--- src/rtl/chunk_serial_adder_if.sv ---
// Operand/result handshake bundle for chunk_serial_adder.
// The master drives operands and out_ready; the slave (the adder) drives results and in_ready.
interface chunk_serial_adder_if #(
  parameter int unsigned WIDTH = 32
);
  logic             in_valid;
  logic             in_ready;
  logic [WIDTH-1:0] a;
  logic [WIDTH-1:0] b;
  logic             ci;
  logic             sub;
  logic             out_valid;
  logic             out_ready;
  logic [WIDTH-1:0] sum;
  logic             co;
  logic             ovf;

  modport master (
    output in_valid, a, b, ci, sub, out_ready,
    input  in_ready, out_valid, sum, co, ovf
  );

  modport slave (
    input  in_valid, a, b, ci, sub, out_ready,
    output in_ready, out_valid, sum, co, ovf
  );
endinterface

--- src/rtl/chunk_serial_adder.sv ---
// Multi-cycle adder/subtractor: sums CHUNK bits per clock, LSB chunk first, with a registered
// carry between chunks. Reports carry-out (no-borrow for subtraction) and signed overflow.
module chunk_serial_adder #(
  parameter int unsigned WIDTH = 32,
  parameter int unsigned CHUNK = 8
) (
  input logic                clk,
  input logic                rst,
  chunk_serial_adder_if.slave bus
);
  localparam int unsigned NCHUNK = WIDTH / CHUNK;
  localparam int unsigned KW     = (NCHUNK > 1) ? $clog2(NCHUNK) : 1;

  typedef enum logic [1:0] {StIdle, StRun, StDone} state_e;

  state_e           state_q, state_d;
  logic [WIDTH-1:0] a_q, a_d;
  logic [WIDTH-1:0] b_q, b_d;
  logic [WIDTH-1:0] r_q, r_d;
  logic [WIDTH-1:0] sum_q, sum_d;
  logic             carry_q, carry_d;
  logic [KW-1:0]    k_q, k_d;
  logic             co_q, co_d;
  logic             ovf_q, ovf_d;

  logic [31:0]      base;
  logic [CHUNK-1:0] a_chunk;
  logic [CHUNK-1:0] b_chunk;
  logic [CHUNK:0]   chunk_sum;
  logic [WIDTH-1:0] chunk_mask;
  logic [WIDTH-1:0] r_ins;
  logic             last;

  // Chunk extraction/insertion by shifting, so CHUNK==WIDTH needs no special case.
  always_comb begin
    base       = 32'(k_q) * CHUNK;
    a_chunk    = CHUNK'(a_q >> base);
    b_chunk    = CHUNK'(b_q >> base);
    chunk_sum  = {1'b0, a_chunk} + {1'b0, b_chunk} + {{CHUNK{1'b0}}, carry_q};
    chunk_mask = WIDTH'({CHUNK{1'b1}}) << base;
    r_ins      = (r_q & ~chunk_mask) | (WIDTH'(chunk_sum[CHUNK-1:0]) << base);
    last       = (k_q == KW'(NCHUNK - 1));
  end

  always_comb begin
    state_d = state_q;
    a_d     = a_q;
    b_d     = b_q;
    r_d     = r_q;
    sum_d   = sum_q;
    carry_d = carry_q;
    k_d     = k_q;
    co_d    = co_q;
    ovf_d   = ovf_q;
    unique case (state_q)
      StIdle: begin
        if (bus.in_valid) begin
          // Subtraction as a + ~b + ~ci == a - b - ci.
          a_d     = bus.a;
          b_d     = bus.sub ? ~bus.b : bus.b;
          carry_d = bus.sub ? ~bus.ci : bus.ci;
          k_d     = '0;
          state_d = StRun;
        end
      end
      StRun: begin
        r_d     = r_ins;
        carry_d = chunk_sum[CHUNK];
        k_d     = k_q + 1'b1;
        if (last) begin
          sum_d   = r_ins;
          co_d    = chunk_sum[CHUNK];
          ovf_d   = (a_q[WIDTH-1] == b_q[WIDTH-1]) && (r_ins[WIDTH-1] != a_q[WIDTH-1]);
          k_d     = '0;
          state_d = StDone;
        end
      end
      StDone: begin
        if (bus.out_ready) state_d = StIdle;
      end
      default: state_d = StIdle;
    endcase
  end

  always_ff @(posedge clk) begin
    if (rst) begin
      state_q <= StIdle;
      a_q     <= '0;
      b_q     <= '0;
      r_q     <= '0;
      sum_q   <= '0;
      carry_q <= 1'b0;
      k_q     <= '0;
      co_q    <= 1'b0;
      ovf_q   <= 1'b0;
    end else begin
      state_q <= state_d;
      a_q     <= a_d;
      b_q     <= b_d;
      r_q     <= r_d;
      sum_q   <= sum_d;
      carry_q <= carry_d;
      k_q     <= k_d;
      co_q    <= co_d;
      ovf_q   <= ovf_d;
    end
  end

  // Handshake outputs come straight from the state register: no input-to-output paths.
  assign bus.in_ready  = (state_q == StIdle);
  assign bus.out_valid = (state_q == StDone);
  assign bus.sum       = sum_q;
  assign bus.co        = co_q;
  assign bus.ovf       = ovf_q;
endmodule

--- src/flat_wrapper.sv ---
// flat-port wrapper written by rule: the top's interface ports become plain ports
module chunk_serial_adder_flat 
#(
  parameter int unsigned WIDTH = 32,
  parameter int unsigned CHUNK = 8
)
  (clk, rst, bus_in_valid, bus_a, bus_b, bus_ci, bus_sub, bus_out_ready, bus_in_ready, bus_out_valid, bus_sum, bus_co, bus_ovf);
  chunk_serial_adder_if #(.WIDTH(WIDTH)) bus_i ();
  input logic clk;
  input logic rst;
  input wire logic [$bits(bus_i.in_valid)-1:0] bus_in_valid;
  input wire logic [$bits(bus_i.a)-1:0] bus_a;
  input wire logic [$bits(bus_i.b)-1:0] bus_b;
  input wire logic [$bits(bus_i.ci)-1:0] bus_ci;
  input wire logic [$bits(bus_i.sub)-1:0] bus_sub;
  input wire logic [$bits(bus_i.out_ready)-1:0] bus_out_ready;
  output wire logic [$bits(bus_i.in_ready)-1:0] bus_in_ready;
  output wire logic [$bits(bus_i.out_valid)-1:0] bus_out_valid;
  output wire logic [$bits(bus_i.sum)-1:0] bus_sum;
  output wire logic [$bits(bus_i.co)-1:0] bus_co;
  output wire logic [$bits(bus_i.ovf)-1:0] bus_ovf;
  assign bus_i.in_valid = bus_in_valid;
  assign bus_i.a = bus_a;
  assign bus_i.b = bus_b;
  assign bus_i.ci = bus_ci;
  assign bus_i.sub = bus_sub;
  assign bus_i.out_ready = bus_out_ready;
  assign bus_in_ready = bus_i.in_ready;
  assign bus_out_valid = bus_i.out_valid;
  assign bus_sum = bus_i.sum;
  assign bus_co = bus_i.co;
  assign bus_ovf = bus_i.ovf;
  chunk_serial_adder #(.WIDTH(WIDTH), .CHUNK(CHUNK)) u_core (.clk(clk), .rst(rst), .bus(bus_i));
endmodule
--- config.mk ---
export PLATFORM = asap7
export DESIGN_NAME = chunk_serial_adder_flat
export DESIGN_NICKNAME = d
export VERILOG_FILES = /design/src/rtl/chunk_serial_adder_if.sv /design/src/rtl/chunk_serial_adder.sv /design/src/flat_wrapper.sv
export SDC_FILE = /design/constraint.sdc
export NUM_CORES = 1
export LEC_CHECK = 0
export CAP_MARGIN = 20
export CORE_MARGIN = 1
export CORE_UTILIZATION = 50
export CORNER = BC
export DETAILED_ROUTE_END_ITERATION = 16
export DONT_BUFFER_PORTS = 1
export GPL_TIMING_DRIVEN = 1
export PLACE_DENSITY_LB_ADDON = 0.15
export SLEW_MARGIN = 20
export SYNTH_ARGS = -nofsm -noshare
export SYNTH_HDL_FRONTEND = slang
export SYNTH_SLANG_ARGS = --single-unit
--- constraint.sdc ---
# times in ps, capacitances in fF
create_clock -name clk -period 370 [get_ports clk]
set_input_delay 0 -clock clk [delete_from_list [all_inputs] [get_ports clk]]
set_output_delay 0 -clock clk [all_outputs]
set_load 5 [all_outputs]
--- asap7_excerpts/config.mk ---
# From asap7/config.mk (excerpt)
# The design's config.mk overrides what is set with ?=.
export DONT_USE_CELLS          = *x1p*_ASAP7* *xp*_ASAP7*
export DONT_USE_CELLS          += SDF* ICG*
export IO_PLACER_H             ?= M4
export IO_PLACER_V             ?= M5
export PLACE_DENSITY ?= 0.60
export MIN_ROUTING_LAYER       ?= M2
export MIN_CLK_ROUTING_LAYER   ?= M4
export MAX_ROUTING_LAYER       ?= M7
--- asap7_excerpts/tech.lef ---
# From asap7/lef/asap7_tech_1x_201209.lef (excerpt)
LAYER M2
  TYPE ROUTING ;
  DIRECTION HORIZONTAL ;
  WIDTH 0.018 ;
  PITCH 0.045 0.036 ;
END M2
LAYER M3
  TYPE ROUTING ;
  DIRECTION VERTICAL ;
  PITCH 0.036 ;
  WIDTH 0.018 ;
END M3
LAYER M4
  TYPE ROUTING ;
  DIRECTION HORIZONTAL ;
  PITCH 0.048 ;
  WIDTH 0.024 ;
END M4
LAYER M5
  TYPE ROUTING ;
  DIRECTION VERTICAL ;
  PITCH 0.048 ;
  WIDTH 0.024 ;
END M5
LAYER M6
  TYPE ROUTING ;
  DIRECTION HORIZONTAL ;
  PITCH 0.064 ;
  WIDTH 0.032 ;
END M6
LAYER M7
  TYPE ROUTING ;
  DIRECTION VERTICAL ;
  PITCH 0.064 ;
  WIDTH 0.032 ;
  TYPE ROUTING ;
  DIRECTION VERTICAL ;
END M7
# From asap7/lef/asap7sc7p5t_28_R_1x_220121a.lef (excerpt)
SITE asap7sc7p5t
  CLASS CORE ;
  SIZE 0.054 BY 0.270 ;
END asap7sc7p5t
--- asap7_excerpts/setRC.tcl ---
# From asap7/setRC.tcl (excerpt)
# Resistance in kohm and capacitance in fF, per um of wire. Final timing uses extracted values instead.
set_layer_rc -layer M2 -resistance 4.62311E-02 -capacitance 1.84542E-01
set_layer_rc -layer M3 -resistance 3.63251E-02 -capacitance 1.53955E-01
set_layer_rc -layer M4 -resistance 2.03083E-02 -capacitance 1.89434E-01
set_layer_rc -layer M5 -resistance 1.93005E-02 -capacitance 1.71593E-01
set_layer_rc -layer M6 -resistance 1.18619E-02 -capacitance 1.76146E-01
set_layer_rc -layer M7 -resistance 1.25311E-02 -capacitance 1.47030E-01
set_wire_rc -signal -resistance 3.23151E-02 -capacitance 1.73323E-01
set_wire_rc -clock -resistance 5.13971E-02 -capacitance 1.44549E-01
--- asap7_excerpts/cells.lib ---
/* An excerpt, not the whole library; the values are those that the flow read. It holds, for a
   selection of cell families, the type with the most instances after synthesis of run 1. It also
   covers part of the worst setup path after synthesis of run 1. Delay tables are given for some
   arcs of that path, cut to the rows and columns near its slews and loads. Where several tables fit
   an arc's edges, the slowest sets its delay; tables that set no delay on this path are left out.
   Units and nominal conditions, the same in each file, are given once. Everything else is left out.
   */
/* asap7/lib/NLDM/asap7sc7p5t_AO_RVT_FF_nldm_211120.lib.gz */
library (asap7sc7p5t_AO_RVT_FF_nldm_211120) {
  delay_model : table_lookup;
  capacitive_load_unit (1,ff);
  leakage_power_unit : "1pW";
  time_unit : "1ps";
  voltage_unit : "1V";
  nom_temperature : 0;
  nom_voltage : 0.77;
  operating_conditions (PVT_0P77V_0C) {
    process : 1;
    temperature : 0;
    voltage : 0.77;
  }
  lu_table_template (delay_template_7x7_x1) {
    variable_1 : input_net_transition;
    variable_2 : total_output_net_capacitance;
  }
  cell (AO21x1_ASAP7_75t_R) {
    area : 0.08748;
    leakage_power () {
      value : 82.0151;
    }
    pin (Y) {
      direction : output;
      function : "(A1 * A2) + (B)";
      timing () {
        related_pin : "B";
        timing_sense : positive_unate;
        timing_type : combinational;
        when : "(!A1 * A2)";
        cell_fall (delay_template_7x7_x1) {
          index_1 ("5, 10, 20");
          index_2 ("1.44, 2.88");
          values ( \
            "17.1689, 20.9613", \
            "18.2854, 22.0666", \
            "20.3957, 24.1997" \
          );
        }
      }
    }
    pin (A1) {
      direction : input;
      capacitance : 0.620008;
    }
    pin (A2) {
      direction : input;
      capacitance : 0.634173;
    }
    pin (B) {
      direction : input;
      capacitance : 0.634463;
    }
  }
}
/* asap7/lib/NLDM/asap7sc7p5t_INVBUF_RVT_FF_nldm_220122.lib.gz */
library (asap7sc7p5t_INVBUF_RVT_FF_nldm_211120) {
  lu_table_template (delay_template_7x7_x1) {
    variable_1 : input_net_transition;
    variable_2 : total_output_net_capacitance;
  }
  cell (BUFx12f_ASAP7_75t_R) {
    area : 0.26244;
    pin (Y) {
      direction : output;
      function : "A";
      timing () {
        related_pin : "A";
        timing_sense : positive_unate;
        timing_type : combinational;
        cell_rise (delay_template_7x7_x1) {
          index_1 ("10, 20, 40");
          index_2 ("5.76, 11.52, 23.04");
          values ( \
            "13.2901, 15.1454, 18.3575", \
            "15.7783, 17.655, 20.8807", \
            "19.1883, 21.0962, 24.3763" \
          );
        }
      }
    }
    pin (A) {
      direction : input;
      capacitance : 2.60175;
    }
  }
  cell (INVx1_ASAP7_75t_R) {
    area : 0.04374;
    leakage_power () {
      value : 32.6162;
    }
    pin (Y) {
      direction : output;
      function : "!A";
      timing () {
        related_pin : "A";
        timing_sense : negative_unate;
        timing_type : combinational;
        cell_fall (delay_template_7x7_x1) {
          index_1 ("10, 20, 40");
          index_2 ("1.44, 2.88, 5.76");
          values ( \
            "7.93671, 11.3697, 17.9746", \
            "10.1602, 14.3589, 21.2492", \
            "13.0167, 18.6943, 27.2499" \
          );
        }
      }
    }
    pin (A) {
      direction : input;
      capacitance : 0.683716;
    }
  }
}
/* asap7/lib/NLDM/asap7sc7p5t_OA_RVT_FF_nldm_211120.lib.gz */
library (asap7sc7p5t_OA_RVT_FF_nldm_211120) {
  lu_table_template (delay_template_7x7_x1) {
    variable_1 : input_net_transition;
    variable_2 : total_output_net_capacitance;
  }
  cell (OA211x2_ASAP7_75t_R) {
    area : 0.11664;
    leakage_power () {
      value : 109.87;
    }
    pin (Y) {
      direction : output;
      function : "(A1 * B * C) + (A2 * B * C)";
      timing () {
        related_pin : "B";
        timing_sense : positive_unate;
        timing_type : combinational;
        when : "(A1 * A2 * C)";
        cell_fall (delay_template_7x7_x1) {
          index_1 ("5, 10, 20");
          index_2 ("1.44, 2.88");
          values ( \
            "25.5709, 28.4498", \
            "27.1545, 30.0301", \
            "30.2822, 33.1619" \
          );
        }
      }
    }
    pin (A1) {
      direction : input;
      capacitance : 0.541166;
    }
    pin (A2) {
      direction : input;
      capacitance : 0.570419;
    }
    pin (B) {
      direction : input;
      capacitance : 0.437017;
    }
    pin (C) {
      direction : input;
      capacitance : 0.447261;
    }
  }
}
/* asap7/lib/NLDM/asap7sc7p5t_SIMPLE_RVT_FF_nldm_211120.lib.gz */
library (asap7sc7p5t_SIMPLE_RVT_FF_nldm_250407) {
  lu_table_template (delay_template_7x7) {
    variable_1 : input_net_transition;
    variable_2 : total_output_net_capacitance;
  }
  cell (MAJx2_ASAP7_75t_R) {
    area : 0.13122;
    pin (Y) {
      direction : output;
      function : "(A * B) + (A * C) + (B * C)";
      timing () {
        related_pin : "A";
        timing_sense : positive_unate;
        timing_type : combinational;
        when : "(B * !C)";
        cell_fall (delay_template_7x7) {
          index_1 ("10, 20");
          index_2 ("1.44, 2.88");
          values ( \
            "20.2179, 22.7598", \
            "23.2714, 25.7979" \
          );
        }
      }
    }
    pin (A) {
      direction : input;
      capacitance : 0.660089;
    }
    pin (B) {
      direction : input;
      capacitance : 1.2507;
    }
    pin (C) {
      direction : input;
      capacitance : 1.07706;
    }
  }
  cell (NAND2x1_ASAP7_75t_R) {
    area : 0.08748;
    cell_leakage_power : 73.0228;
    leakage_power () {
      value : 73.0228;
    }
    pin (Y) {
      direction : output;
      function : "(!A) + (!B)";
      timing () {
        related_pin : "A";
        timing_sense : negative_unate;
        timing_type : combinational;
        cell_fall (delay_template_7x7) {
          index_1 ("10, 20, 40");
          index_2 ("0.72, 1.44");
          values ( \
            "6.52672, 8.19198", \
            "7.63134, 9.55224", \
            "8.94421, 11.3913" \
          );
        }
      }
    }
    pin (A) {
      direction : input;
      capacitance : 1.07898;
    }
    pin (B) {
      direction : input;
      capacitance : 1.08055;
    }
  }
}
/* asap7/lib/NLDM/asap7sc7p5t_SEQ_RVT_FF_nldm_220123.lib */
library (asap7sc7p5t_SEQ_RVT_FF_nldm_220123) {
  cell (DFFHQNx1_ASAP7_75t_R) {
    area : 0.2916;
    leakage_power () {
      value : 150.698;
    }
    pin (QN) {
      direction : output;
      function : "IQN";
    }
    pin (CLK) {
      direction : input;
      capacitance : 0.52201;
    }
    pin (D) {
      direction : input;
      capacitance : 0.62135;
    }
    ff (IQN,IQNN) {
      clocked_on : "CLK";
      next_state : "!D";
    }
  }
}
## Word level (Yosys, flattened, before mapping)

Cells that the tools add are included.
Widths: inputs -> output; s select.

| storage, ports and cells | value |
|---|---|
| output and inout bits | 36 |
| logic and storage cells | 47 |
| memory bits (writable) | 0 |
| latch bits | 0 |
| bits in read-only memories | 0 |
| register bits | 135 |
| input port bits | 70 |
| memories | 0 |

| operators by class | value |
|---|---|
| muxes and demuxes | 11 |
| add/subtract/negate cells | 3 |
| multiply operators | 0 |
| divide/modulo/power cells | 0 |
| magnitude comparators | 0 |
| reduce and logical (&&, ||, !) cells | 7 |
| shift-type cells | 4 |
| bitwise logic cells | 5 |
| equal/unequal tests | 8 |

Operators by type and width:

| kind | number |
|---|---|
| $not 32->32 | 2 |
| $shr 32x5->8 | 2 |
| $and 32x32->32 | 1 |
| $mux 32 | 1 |
| $or 32x32->32 | 1 |
| $shl 8x5->32 | 1 |
| $shl 8x5->32 const A | 1 |
| $mux 2 | 5 |
| $add 8x8->9 | 1 |
| $add 9x1->9 | 1 |
| $pmux 2 s3 | 1 |
| $reduce_and 2->1 | 3 |
| $eq 2x2->1 const B | 2 |
| $ne 2x2->1 const B | 2 |
| $pmux 2 s2 | 1 |
| $reduce_and 3->1 | 1 |
| $add 2x1->2 const B | 1 |
| $eq 2x1->1 const B | 1 |
| $logic_not 2->1 | 1 |
| $mux 1 | 2 |
| $ne 2x1->1 const B | 1 |
| $pmux 1 s2 | 1 |
| $reduce_bool 2->1 | 1 |
| $eq 1x1->1 | 1 |
| 3 further kinds | 3 |

## Longest topological paths before layout

Gate-level depths: netlist of run 1.

| depth | value |
|---|---|
| word-level depth | 7 |
| gate-level depth with buffers | 16 |
| depth with buffers taken out | 12 |

## Least setup slack after synthesis of run 1

OpenSTA, ideal clock, no wires.

| timing path | value |
|---|---|
| kind | register to register |
| start point | reg u_core.k_q[1] |
| end point | reg u_core.co_q (netlist: u_core.bus.co) |
| slack | 32.3 ps |
| data arrival time | 327.6 ps |
| data required time | 359.9 ps |
| cell stages (with the launch flop) | 17 |
| path buffers | 4 |
| cells stage by stage | DFFHQNx1 > BUFx6f > BUFx12f > BUFx12f > BUFx2 > NAND2x1 > OA211x2 > AO21x1 > FAx1 > INVx1 > FAx1 > INVx1 > MAJx2 > AO221x1 > AO22x1 > AO221x1 > OA211x2 |

| on the way | value |
|---|---|
| word-level cells in the longest chain between the ends | 3 |
| elaborated cells between the ends (all ways) | 6 |
| classes of those cells | add/sub: 2; eq/ne: 1; shift: 2; reduce/logical: 1 |

Ends and longest elaborated chain:

| element | RTL line | RTL |
|---|---|---|
| start, declared | chunk_serial_adder.sv:22 | `logic [KW-1:0] k_q, k_d;` |
| start signal, assigned | chunk_serial_adder.sv:103 | `k_q <= k_d;` |
| $shr 32x5->8, on equally long branches | chunk_serial_adder.sv:37, chunk_serial_adder.sv:38 |  |
| $add 8x8->9 | chunk_serial_adder.sv:39 | `chunk_sum = {1'b0, a_chunk} + {1'b0, b_chunk} + {{CHUNK{1'b0}}, carry_q};` |
| $add 9x1->9 | chunk_serial_adder.sv:39 |  |
| end signal, assigned | chunk_serial_adder.sv:104 | `co_q <= co_d;` |
| end, declared | chunk_serial_adder.sv:23 | `logic co_q, co_d;` |

Parallel ways exist; a longest one is shown, timed or not.
A chain may end at the register's enable or synchronous reset.

## Worst setup path after layout of run 1

| timing path | value |
|---|---|
| start point | reg u_core.k_q[1] |
| end point | reg u_core.carry_q |

| on the way | value |
|---|---|
| word-level cells in the longest chain between the ends | 4 |
| elaborated cells between the ends (all ways) | 5 |
| classes of those cells | add/sub: 2; shift: 2; mux: 1 |

Ends and longest elaborated chain:

| element | RTL line | RTL |
|---|---|---|
| $shr 32x5->8, on equally long branches | chunk_serial_adder.sv:37, chunk_serial_adder.sv:38 |  |
| $add 8x8->9 * | chunk_serial_adder.sv:39 |  |
| $add 9x1->9 * | chunk_serial_adder.sv:39 |  |
| $pmux 1 s2 * | chunk_serial_adder.sv:55 | `unique case (state_q)` |
| end signal, assigned | chunk_serial_adder.sv:102 | `carry_q <= carry_d;` |
| end, declared | chunk_serial_adder.sv:21 | `logic carry_q, carry_d;` |

Mark *: on every way between the ends. The rest lies on a longest branch, timed or not.

## Use of the excerpt's cells after synthesis of run 1

Cells by type:

| cell | number | area of all instances (um2) |
|---|---|---|
| OA211x2 | 138 | 16.096 |
| DFFHQNx1 | 127 | 37.033 |
| NAND2x1 | 111 | 9.710 |
| INVx1 | 80 | 3.499 |
| AO21x1 | 61 | 5.336 |
| MAJx2 | 3 | 0.394 |
| BUFx12f | 2 | 0.525 |
| other types (27) | 188 | 21.301 |
| all cells | 710 | 93.895 |

## Worst setup path after synthesis of run 1, arc by arc

OpenSTA, ideal clock, no wires.

| start of the path | value |
|---|---|
| kind | register to register |
| launch clock arrival | 0.0 ps |

Arc by arc:

| cell | pins | transitions | input slew (ps) | load (fF) | cell delay (ps) |
|---|---|---|---|---|---|
| DFFHQNx1 | CLK to QN | rise to rise | 0.0 | 1.33 | 35.1 |
| BUFx6f | A to Y | rise to rise | 16.7 | 7.37 | 17.0 |
| BUFx12f | A to Y | rise to rise | 11.0 | 11.78 | 15.5 |
| BUFx12f | A to Y | rise to rise | 10.6 | 6.19 | 13.6 |
| BUFx2 | A to Y | rise to rise | 7.3 | 7.75 | 22.6 |
| NAND2x1 | A to Y | rise to fall | 25.8 | 0.43 | 7.2 |
| OA211x2 | B to Y | fall to fall | 8.4 | 0.63 | 25.0 |
| AO21x1 | B to Y | fall to fall | 9.2 | 2.24 | 20.2 |
| FAx1 | B to CON | fall to rise | 14.5 | 0.68 | 17.4 |
| INVx1 | A to Y | rise to fall | 25.1 | 3.03 | 15.9 |
| FAx1 | CI to CON | fall to rise | 20.1 | 0.68 | 17.8 |
| INVx1 | A to Y | rise to fall | 26.9 | 1.74 | 12.1 |
| MAJx2 | A to Y | fall to fall | 14.8 | 1.61 | 22.0 |
| AO221x1 | B2 to Y | fall to fall | 9.3 | 0.97 | 21.5 |
| AO22x1 | A1 to Y | fall to fall | 10.0 | 1.14 | 20.9 |
| AO221x1 | B1 to Y | fall to fall | 10.2 | 0.43 | 19.2 |
| OA211x2 | B to Y | fall to fall | 7.4 | 0.62 | 24.7 |

| at the end point | value |
|---|---|
| data arrival time | 327.6 ps |
| data required time | 359.9 ps |
| slack | 32.3 ps |

==> results of run 1 <==
[cell type report]
type | instances | area [sq um]
repair buffers | 313 | 23.40
clock buffers | 24 | 5.103
flip-flops and latches | 127 | 37.05
well taps | 100 | 2.916
fillers | 831 | 63.70
clock inverters | 8 | 0.7436
inverters | 80 | 3.514
multi-input cells | 439 | 48.01
[layer usage]
| layer | GRT usage (%) | wire length (um) | up-vias | share of wire, % |
|---|---|---|---|---|
| M1 | - | - | 2949 | - |
| M2 | 20.95 | 791 | 3937 | 37 |
| M3 | 18.67 | 1091 | 408 | 52 |
| M4 | 3.094 | 168 | 66 | 8.0 |
| M5 | 2.950 | 62 | 0 | 2.9 |
| M6 | 0 | 0 | 0 | 0 |
| M7 | 0 | 0 | - | 0 |
[placed cells by master (no fill, tap or decap), types with 4 or more instances in the layout]
cell	synthesis	routed
INVx5	0	4
BUFx3	2	8
XNOR2x2	11	11
OR2x2	7	7
AOI21x1	9	9
AO221x1	4	4
AO21x1	61	61
INVx1	80	79
DFFHQNx1	127	126
OAI21x1	7	7
AND2x2	7	7
NAND2x1	111	110
OR3x1	9	9
NOR2x1	10	10
OA211x2	138	138
OA21x2	8	8
BUFx2	55	302
BUFx10	0	16
XOR2x2	33	33
[power groups by stage]
stage	sequential, mW	clock (mW)	combinational, mW
finish	0.584	0.635	0.371
global route	0.585	0.655	0.386
CTS	0.584	0.640	0.323
detailed placement	0.599	0	0.267
global placement	0.599	0	0.265
floorplan	0.594	0	0.257
[cell families after synthesis]
| family | after synthesis | share of synthesized area (%) |
|---|---|---|
| buffers and inverters | 144 | 9.488 |
| adder cells (fa/ha/maj) | 5 | 0.8540 |
| AO/OA/AOI/OAI | 238 | 28.31 |
| XOR/XNOR | 44 | 7.516 |
| flip-flops | 127 | 39.44 |
| AND/OR/NAND/NOR | 152 | 14.39 |
[cells in the mapped netlist, drive strengths merged (8+ instances only)]
library cell,number
XOR2,33
XNOR2,11
DFFHQN,127
OA211,138
OR3,9
BUF,64
AO21,61
AOI21,9
OA21,8
NAND2,111
NOR2,10
INV,80
[worst paths after layout]
kind	from	end	slack (ps)	depth (start not counted)
worst max-delay path	u_core.k_q[1]	u_core.carry_q	49	12
worst min-delay path	bus_b[9]	u_core.b_q[9]	2	5
worst max register to register	u_core.k_q[1]	u_core.carry_q	49	12
worst min register to register	u_core.bus.sum[26]	u_core.bus.sum[26]	37	1
[through the flow]
stage                     worst slack, ps  util, %  area (sq um)
after floorplan                     32.28        -         93.90
after global placement              57.31    50.22         92.63
after detailed placement            51.35    50.22         92.63
after CTS                           51.96    59.72         110.1
after global routing                41.11    65.46         120.7
final                               49.08    65.46         120.7
[worst min-delay path: cells and delay by family]
| kind | cells | cell delay (ps) |
|---|---|---|
| compound gates | 1 | 20 |
| xor+xnor | 1 | 18 |
| buf+inv | 3 | 36 |
[state kept, by name (all words and copies together), names as in the netlist]
name            cells
u_core.carry_q      1
u_core.state_q      2
u_core.b_q         32
u_core.k_q          2
u_core.bus.sum     32
u_core.bus.co       1
u_core.bus.ovf      1
u_core.r_q         24
u_core.a_q         32
[repair_timing]
item | CTS | global route
setup endpoints to repair | 0 | 0
endpoints found under the hold margin | 71 | 69
hold buffers | 160 | 141
==> results.md, run 1 <==
- Syn nets: 782
- Max frequency: 3116 MHz
- Ys flop type: DFFHQNx1
- Hold Crit Class: input pin to flip-flop
- DRC: 0
- First-pass GRT wire length: 2958 um
- Worst-path clk slew: between 10 and 15 ps
- Max-cap viol count: 0
- Slowest cell on crit path: DFFHQNx2
- Synth top area share: 39.44%
- Fin cells: approximately 1.1k
- GPL Wtd Cong: 0.5588
- CTS sink cnt: around 130
- Post-Syn Area: approximately 94 sq um
- Setup violations, final: 0
- Relative slew slack: 59.21%
- PortBufs: 0
- Net Sw Frac: about a quarter
- Slowest stage delay, CP: 62 ps
- Post-cts sizing count: 0
- Total power: around 1.6 mW
- Global-route usage over all layers: a little under a tenth
- Placed cell count: between 700 and 800
- Share of post-route cells with drive strength above 1: 56.51%
- Clock Latency Late Sink: between 60 and 70 ps
- Final Hold Vio Count: 0
- Tcrit/Tclk final: 86.74%
- Asr flop ratio synth: 0%
- WP buf/inv: 3
- Grt total ovfl: 0
- Int Pwr: 1.168 mW
- Worst setup EP type: flip-flop
- Post-CTS Setup Bufs: 0
- Vias post-DR: 7360
- Clk pwr share: 39.9%
- Die Area: 246.6 sq um
- Vias in the first global route: 6097
- Startpoint types: flip-flop
- Syn Inst Count: between 700 and 800
- Combinational share of power: 23.3%
- Most area-consuming cells after synthesis: DFFHQNx1 (39%), OA211x2 (17%), NAND2x1 (10%)
- DRT Pass-1 Iters: 4
- Clock Skew: 4.280 ps
- Final Max Slew Viols: 0
- Worst-path fanout max: 17
- Starting Density: 50.91%
- Chip width: around 16 um
- Core ar.: 184.4 sq um
- DP HPWL: about 1300 um
- Drt via density: 6.746
- Status: finished, final reports clean
- Drt first-iter violations: 174
- Longest Clk Path Bufs: 2
- Clock Tree Root: BUFx4
- Fin crit period: 320.9 ps
- Routed wire length: 2113 um
- Final hold slack: 1.656 ps
- Synth warnings: 1
- Critical Path RT: between 400 and 500 ps
- Avg Cell Area, Syn: around 0.13 sq um
- Crit Path Class: flip-flop to flip-flop
- H-tree depth: 4
- #FFs+latches synth: 127
- Critical path's top delay family: compound AO/OA/AOI/OAI gates
- Diode count: 0
- Leading area contributor after synthesis: DFFHQNx1
- Die span in y: 15.70 um
- Switching power: roughly 0.42 mW
- Routed Antenna Nets: 0
- Seq/Total Area, Yosys: 39.44%
- Largest net degree at the start of global routing: 99
- Worst-Margin Slew: 130.5 ps
- Final-stage net count: 1050
- CTS tree: built
- CP cell instances: BUFx3 -> NAND2x1 -> OA211x2 -> AO21x1 -> FAx1 -> INVx1 -> MAJx2 -> AO221x1 -> AO22x1 -> AO221x1 -> AO21x1 -> BUFx2
- Leak pwr: ~80 nW
- I/O Pins: about 110
- Row count: 50
- Yosys cell types: 34
- Num CTS Buffers: 17
- Power Dens Cells: roughly 13000 nW/um^2
- RSZ-0062 raised after global routing: no
- Area grow syn2layout: 28.59%
- TNS Setup: 0 ps
- Peak VDD IR: 4.363 mV
- Reg power frac: 36.7%
- Routed WL per cell: 1.937 um
- Arrival time of the worst setup path: roughly 380 ps
Power figures use the tool's default switching activity.
==> run 2, diff against run 1 <==
--- a/config.mk
+++ b/config.mk
@@ -12,6 +12,7 @@
 export DETAILED_ROUTE_END_ITERATION = 16
 export DONT_BUFFER_PORTS = 1
 export GPL_TIMING_DRIVEN = 1
+export MAX_ROUTING_LAYER = M5
 export PLACE_DENSITY_LB_ADDON = 0.15
 export SLEW_MARGIN = 20
 export SYNTH_ARGS = -nofsm -noshare
==> results.md, run 2 (synthesis gave the netlist of run 1 again) <==
- Startpoint types: flip-flop
- Vias post-DR: ~7.4k
- Largest net degree at the start of global routing: slightly below 100
- Final Hold Vio Count: 0
- CTS tree: built
- Critical Path RT: 429 ps
- Worst Setup Slack, final: 54.25 ps
- Switching power: 0.4376 mW
- Arrival time of the worst setup path: 375 ps
- Die Area: 246.6 sq um
- Max frequency: 3167 MHz
- Peak VDD IR: around 4.3 mV
- Hold depth: 5
- Starting Density: 50.91%
- Post-cts sizing count: 0
- Most frequent cells in the layout: BUFx2 (306), OA211x2 (138), DFFHQNx1 (126)
- Power Dens Cells: 13390 nW/um^2
- Core Util, Final: 65.83%
- DRT Pass-1 Iters: 4
- Diode count: 0
- Worst-Margin Slew: around 130 ps
- DP Area: between 90 and 100 sq um
- TNS Setup: 0 ps
- Final-stage net count: 1055
- Clock Skew: ~4.5 ps
- Routed wire length: roughly 2200 um
- Worst-path fanout max: 17
- R2R cell count: 11
- R2r endpoint: u_core.bus.co
- M4 routed WL: 167 um
- Row count: 50
- DP HPWL: 1289 um
- Fin crit period: 315.7 ps
- Worst setup EP type: flip-flop
- Clock Tree Root: BUFx4
- Routed WL per cell: about 2.0 um
- Global-route usage over all layers: 12.43%
- Int Pwr: about 1.2 mW
- WL M2: 814 um
- Drt via density: just under 7
- Grt total ovfl: 0
- Hold Crit Start: bus_b[7]
- Combinational share of power: between 20 and 25%
- Total power: 1.626 mW
- Reg power frac: 35.9%
- DRC: 0
- Commonest non-fill, non-tap cell in the layout: BUFx2
- PortBufs: 0
- Num CTS Buffers: 17
- Share of post-route cells with drive strength above 1: 56.73%
- First-pass GRT wire length: about 3000 um
- Worst-path clk slew: 12 ps
- Area grow syn2layout: 29.32%
- Tcrit/Tclk final: 85.34%
- M3 wire length: 1122 um
- Clk pwr share: 41.2%
- Hold Crit Class: input pin to flip-flop
- Core ar.: between 150 and 200 sq um
- Crit Path Class: flip-flop to flip-flop
- Leak pwr: 80.24 nW
- Worst R2R Start: u_core.k_q[1]
- GPL Wtd Cong: 0.6251
- H-tree depth: 4
- Vias in the first global route: ~6.3k
- Clock Latency Late Sink: 63 ps
- I/O Pins: 106
- Status: finished, final reports clean
- WHS Endpoint: u_core.b_q[7]
- Die span in y: 15.70 um
- CTS sink cnt: about 130
- Chip width: 15.70 um
- Net Sw Frac: 26.91%
- Final instance area: 121.4 sq um
- Max-cap viol count: 0
- Final Max Slew Viols: 0
- Flop-to-flop setup slack: 54 ps
- Setup WS pre-CTS: 51.16 ps
- Longest Clk Path Bufs: 2
- RSZ-0062 raised after global routing: no
- Drt first-iter violations: 250
- Relative slew slack: approximately three fifths
- Setup violations, final: 0
- Routed Antenna Nets: 0
==> run 2: cell count changes in the layout (fill, tap and decap cells not counted), sizes merged <==
cell	before	now
INV	88	90
BUF	337	340
==> run 2: area by class of cell <==
type,instances,area (sq um)
inverters,80,3.514
repair buffers,318,23.77
clock buffers,22,5.147
multi-input cells,439,48.01
well taps,100,2.916
fillers,840,63.01
clock inverters,10,1.021
flip-flops and latches,127,37.05
==> run 2: metrics by stage <==
stage	hold slack, ps	cells
5_1_grt	0.2968	1096
4_1_cts	-44.74	949
6_report	2.431	1096
3_3_place_gp	-3.658	757
2_1_floorplan	7.796	710
3_5_place_dp	-3.437	757
==> run 2: worst max-delay path, stage by stage (launching register included) <==
cell	delay, ps
DFFHQNx2	63
BUFx3	34
NAND2x1	8
OA211x2	25
AO21x1	27
FAx1	24
INVx1	14
MAJx2	23
AO221x1	22
AO22x1	21
AO221x1	20
OA211x2	26
==> run 2: what timing repair did <==
| action | CTS | global route |
|---|---|---|
| setup buffers | 0 | 0 |
| hold endpoints to repair | 71 | 68 |
| hold buffers | 160 | 146 |
==> run 2: how the worst max path moves through the flow <==
stage / slack (ps) / depth (start not counted) / start / to
after floorplan: 32 / 16 / u_core.k_q[1] / u_core.bus.co
after global placement: 57 / 11 / u_core.k_q[1] / u_core.bus.co
after detailed placement: 51 / 11 / u_core.k_q[1] / u_core.bus.co
after CTS: 56 / 11 / u_core.k_q[1] / u_core.bus.co
after global routing: 47 / 11 / u_core.k_q[1] / u_core.bus.co
final: 54 / 11 / u_core.k_q[1] / u_core.bus.co
==> run 2: metal layers <==
metal	track usage (%)	vias to the layer above	share of wire (%)
M1	-	2959	-
M2	21.34	3967	38
M3	19.47	416	52
M4	3.062	64	7.7
M5	2.567	0	2.8
M6	-	0	0
M7	-	-	0
==> run 2: power groups by stage <==
stage	combinational [mW]	clock, mW	sequential, mW
CTS	0.324	0.673	0.584
detailed placement	0.267	0	0.599
global placement	0.265	0	0.599
floorplan	0.257	0	0.594
finish	0.373	0.669	0.584
global route	0.388	0.688	0.585
==> run 3, diff against run 2 <==
--- a/config.mk
+++ b/config.mk
@@ -6,6 +6,7 @@
 export NUM_CORES = 1
 export LEC_CHECK = 0
 export CAP_MARGIN = 20
+export CORE_ASPECT_RATIO = 1.1
 export CORE_MARGIN = 1
 export CORE_UTILIZATION = 50
 export CORNER = BC
@@ -14,7 +15,6 @@
 export GPL_TIMING_DRIVEN = 1
 export MAX_ROUTING_LAYER = M5
 export PLACE_DENSITY_LB_ADDON = 0.15
-export SLEW_MARGIN = 20
 export SYNTH_ARGS = -nofsm -noshare
 export SYNTH_HDL_FRONTEND = slang
 export SYNTH_SLANG_ARGS = --single-unit
==> constraint.sdc (replaced) <==
# times in ps, capacitances in fF
create_clock -name clk -period 370 [get_ports clk]
set_input_delay 37 -clock clk [delete_from_list [all_inputs] [get_ports clk]]
set_output_delay 37 -clock clk [all_outputs]
set_load 5 [all_outputs]
==> results.md, run 3 (synthesis gave the netlist of run 1 again) <==
- Status: finished, final reports clean
- First-pass GRT wire length: 2884 um
- Fin crit period: 310.5 ps
- Final-stage net count: 848
- CP startpoint: u_core.k_q[1]
- Worst-Margin Slew: between 150 and 200 ps
- Net Sw Frac: 27.05%
- Setup WS pre-CTS: 52.88 ps
- Peak VDD IR: 4.812 mV
- I/O Pins: 106
- CTS tree: built
- Worst-path clk slew: 12 ps
- Grt total ovfl: 0
- Worst-path fanout max: 18
- H-tree depth: 4
- DP HPWL: between 1000 and 1500 um
- Critical Path RT: 430 ps
- Max frequency: between 3000 and 4000 MHz
- Worst Setup Slack, final: 59.52 ps
- DRC: 0
- Hold Crit Class: input pin to flip-flop
- Tcrit/Tclk final: 83.91%
- Worst R2R Start: u_core.k_q[1]
- Fill count: 950
- Final Max Slew Viols: 0
- Core ar.: 182.7 sq um
- Drt first-iter violations: approximately 170
- Relative slew slack: 47.88%
- Post-cts sizing count: 0
- Footprint of the multi-input gates: about 48 sq um
- Final Hold Vio Count: 0
- Startpoint types: flip-flop
- R2R cell count: 11
- Routed Antenna Nets: 0
- Crit Path Class: flip-flop to flip-flop
- Clock Tree Root: BUFx4
- Reg power frac: 39.8%
- Vias post-DR: 6326
- Crit path capture: u_core.bus.co
- Starting Density: 51.39%
- Clock Latency Late Sink: 64 ps
- Slowest cell on crit path: DFFHQNx2
- Die span in y: 16.37 um
- Hold depth: 2
- Clk pwr share: 39.8%
- Final hold slack: 2.429 ps
- Diode count: 0
- DRT Pass-1 Iters: 4
- Core Util, Final: 57.79%
- RSZ-0062 raised after global routing: no
- Row count: 52
- Slowest stage delay, CP: 64 ps
- Area grow syn2layout: 12.45%
- Routed WL per cell: 2.032 um
- Arrival time of the worst setup path: 371 ps
- Global-route usage over all layers: 11.89%
- Leak pwr: 69.63 nW
- Drt via density: between 7 and 8
- Chip width: 15.07 um
- Worst setup EP type: flip-flop
- Max-cap viol count: 0
- Switching power: roughly 0.4 mW
- Largest net degree at the start of global routing: 78
- Share of post-route cells with drive strength above 1: 45.37%
- CP cell instances: BUFx3 -> NAND2x1 -> OA211x2 -> AO21x1 -> FAx1 -> INVx1 -> MAJx2 -> AO221x1 -> AO22x1 -> AO221x1 -> OA211x2
- Routed wire length: approximately 1800 um
- Num CTS Buffers: 17
- TNS Setup: 0 ps
- R2r endpoint: u_core.bus.co
- Sequential standard cell area: 37.05 sq um
- Longest Clk Path Bufs: 2
- GPL Wtd Cong: 0.6021
- Post-CTS Setup Bufs: 0
- CTS sink cnt: 127
- Die Area: 246.6 sq um
- Setup violations, final: 0
- Flop-to-flop setup slack: 60 ps
- Combinational share of power: 20.4%
- Clock Skew: 6.310 ps
- PortBufs: 0
- Int Pwr: 1.068 mW
- Power Dens Cells: ~14000 nW/um^2
- Vias in the first global route: 5835
- Most frequent cells in the layout: OA211x2 (138), DFFHQNx1 (126), NAND2x1 (110)
- Commonest non-fill, non-tap cell in the layout: OA211x2
run 3: changes by cell type in the layout (fill, tap and decap cells not counted), sizes merged:
| cell | previous run | this run |
|---|---|---|
| BUF | 340 | 134 |
| CKINVDC | 0 | 1 |
| INV | 90 | 88 |
run 3: worst min path at each step:
| stage | from | endpoint | slack [ps] |
|---|---|---|---|
| 6_report | bus_in_valid | u_core.b_q[25] | 2 |
| 5_1_grt | bus_sub | u_core.b_q[12] | -1 |
| 4_1_cts | bus_b[18] | u_core.b_q[18] | 0.1 |
| 3_5_place_dp | rst | u_core.state_q[0] | 33 |
| 3_3_place_gp | rst | u_core.state_q[0] | 33 |
| 2_1_floorplan | u_core.bus.sum[26] | u_core.bus.sum[26] | 35 |
run 3: layer usage:
layer / wire length (um) / vias up / GRT usage, % / share of wire [%]
M2: 731 / 3389 / 20.98 / 40
M5: 53 / 0 / 2.752 / 2.9
M4: 130 / 63 / 2.554 / 7.2
M3: 899 / 329 / 18.24 / 50
M7: 0 / - / - / 0
M6: 0 / 0 / - / 0
M1: - / 2545 / - / -
run 3: cell type report:
class,count,area share [%]
Sequential cell,127,35.09
Clock inverter,9,0.9942
Tap cell,104,2.872
Inverter,80,3.328
Clock buffer,23,4.225
Multi-Input combinational cell,439,45.47
Timing Repair Buffer,111,8.023
run 3: power by group through the flow:
| stage | clock network (mW) | registers, mW | logic (mW) |
|---|---|---|---|
| 3_3_place_gp | 0 | 0.598 | 0.265 |
| 3_5_place_dp | 0 | 0.598 | 0.267 |
| 6_report | 0.582 | 0.583 | 0.299 |
| 5_1_grt | 0.606 | 0.584 | 0.312 |
| 4_1_cts | 0.586 | 0.583 | 0.295 |
| 2_1_floorplan | 0 | 0.594 | 0.257 |
run 3: metrics by stage:
stage          instances  power, mW  cell area, sq um
5_1_grt              893      1.502             105.6
2_1_floorplan        710     0.8512             93.90
4_1_cts              886      1.464             105.1
3_5_place_dp         760     0.8652             92.71
3_3_place_gp         760     0.8631             92.71
6_report             893      1.464             105.6
run 3: critical path: cells and delay by family, from the launching register on:
kind,cells,cell delay (ps)
fa+ha+maj,2,45
compound gates,6,142
buf+inv,2,47
simple gates,1,8
flops,1,64
run 3: what timing repair did:
action | 4_1_cts | 5_1_grt
endpoints found under the hold margin | 61 | 12
hold buffers | 94 | 7
endpoints found under the setup margin | 0 | 0
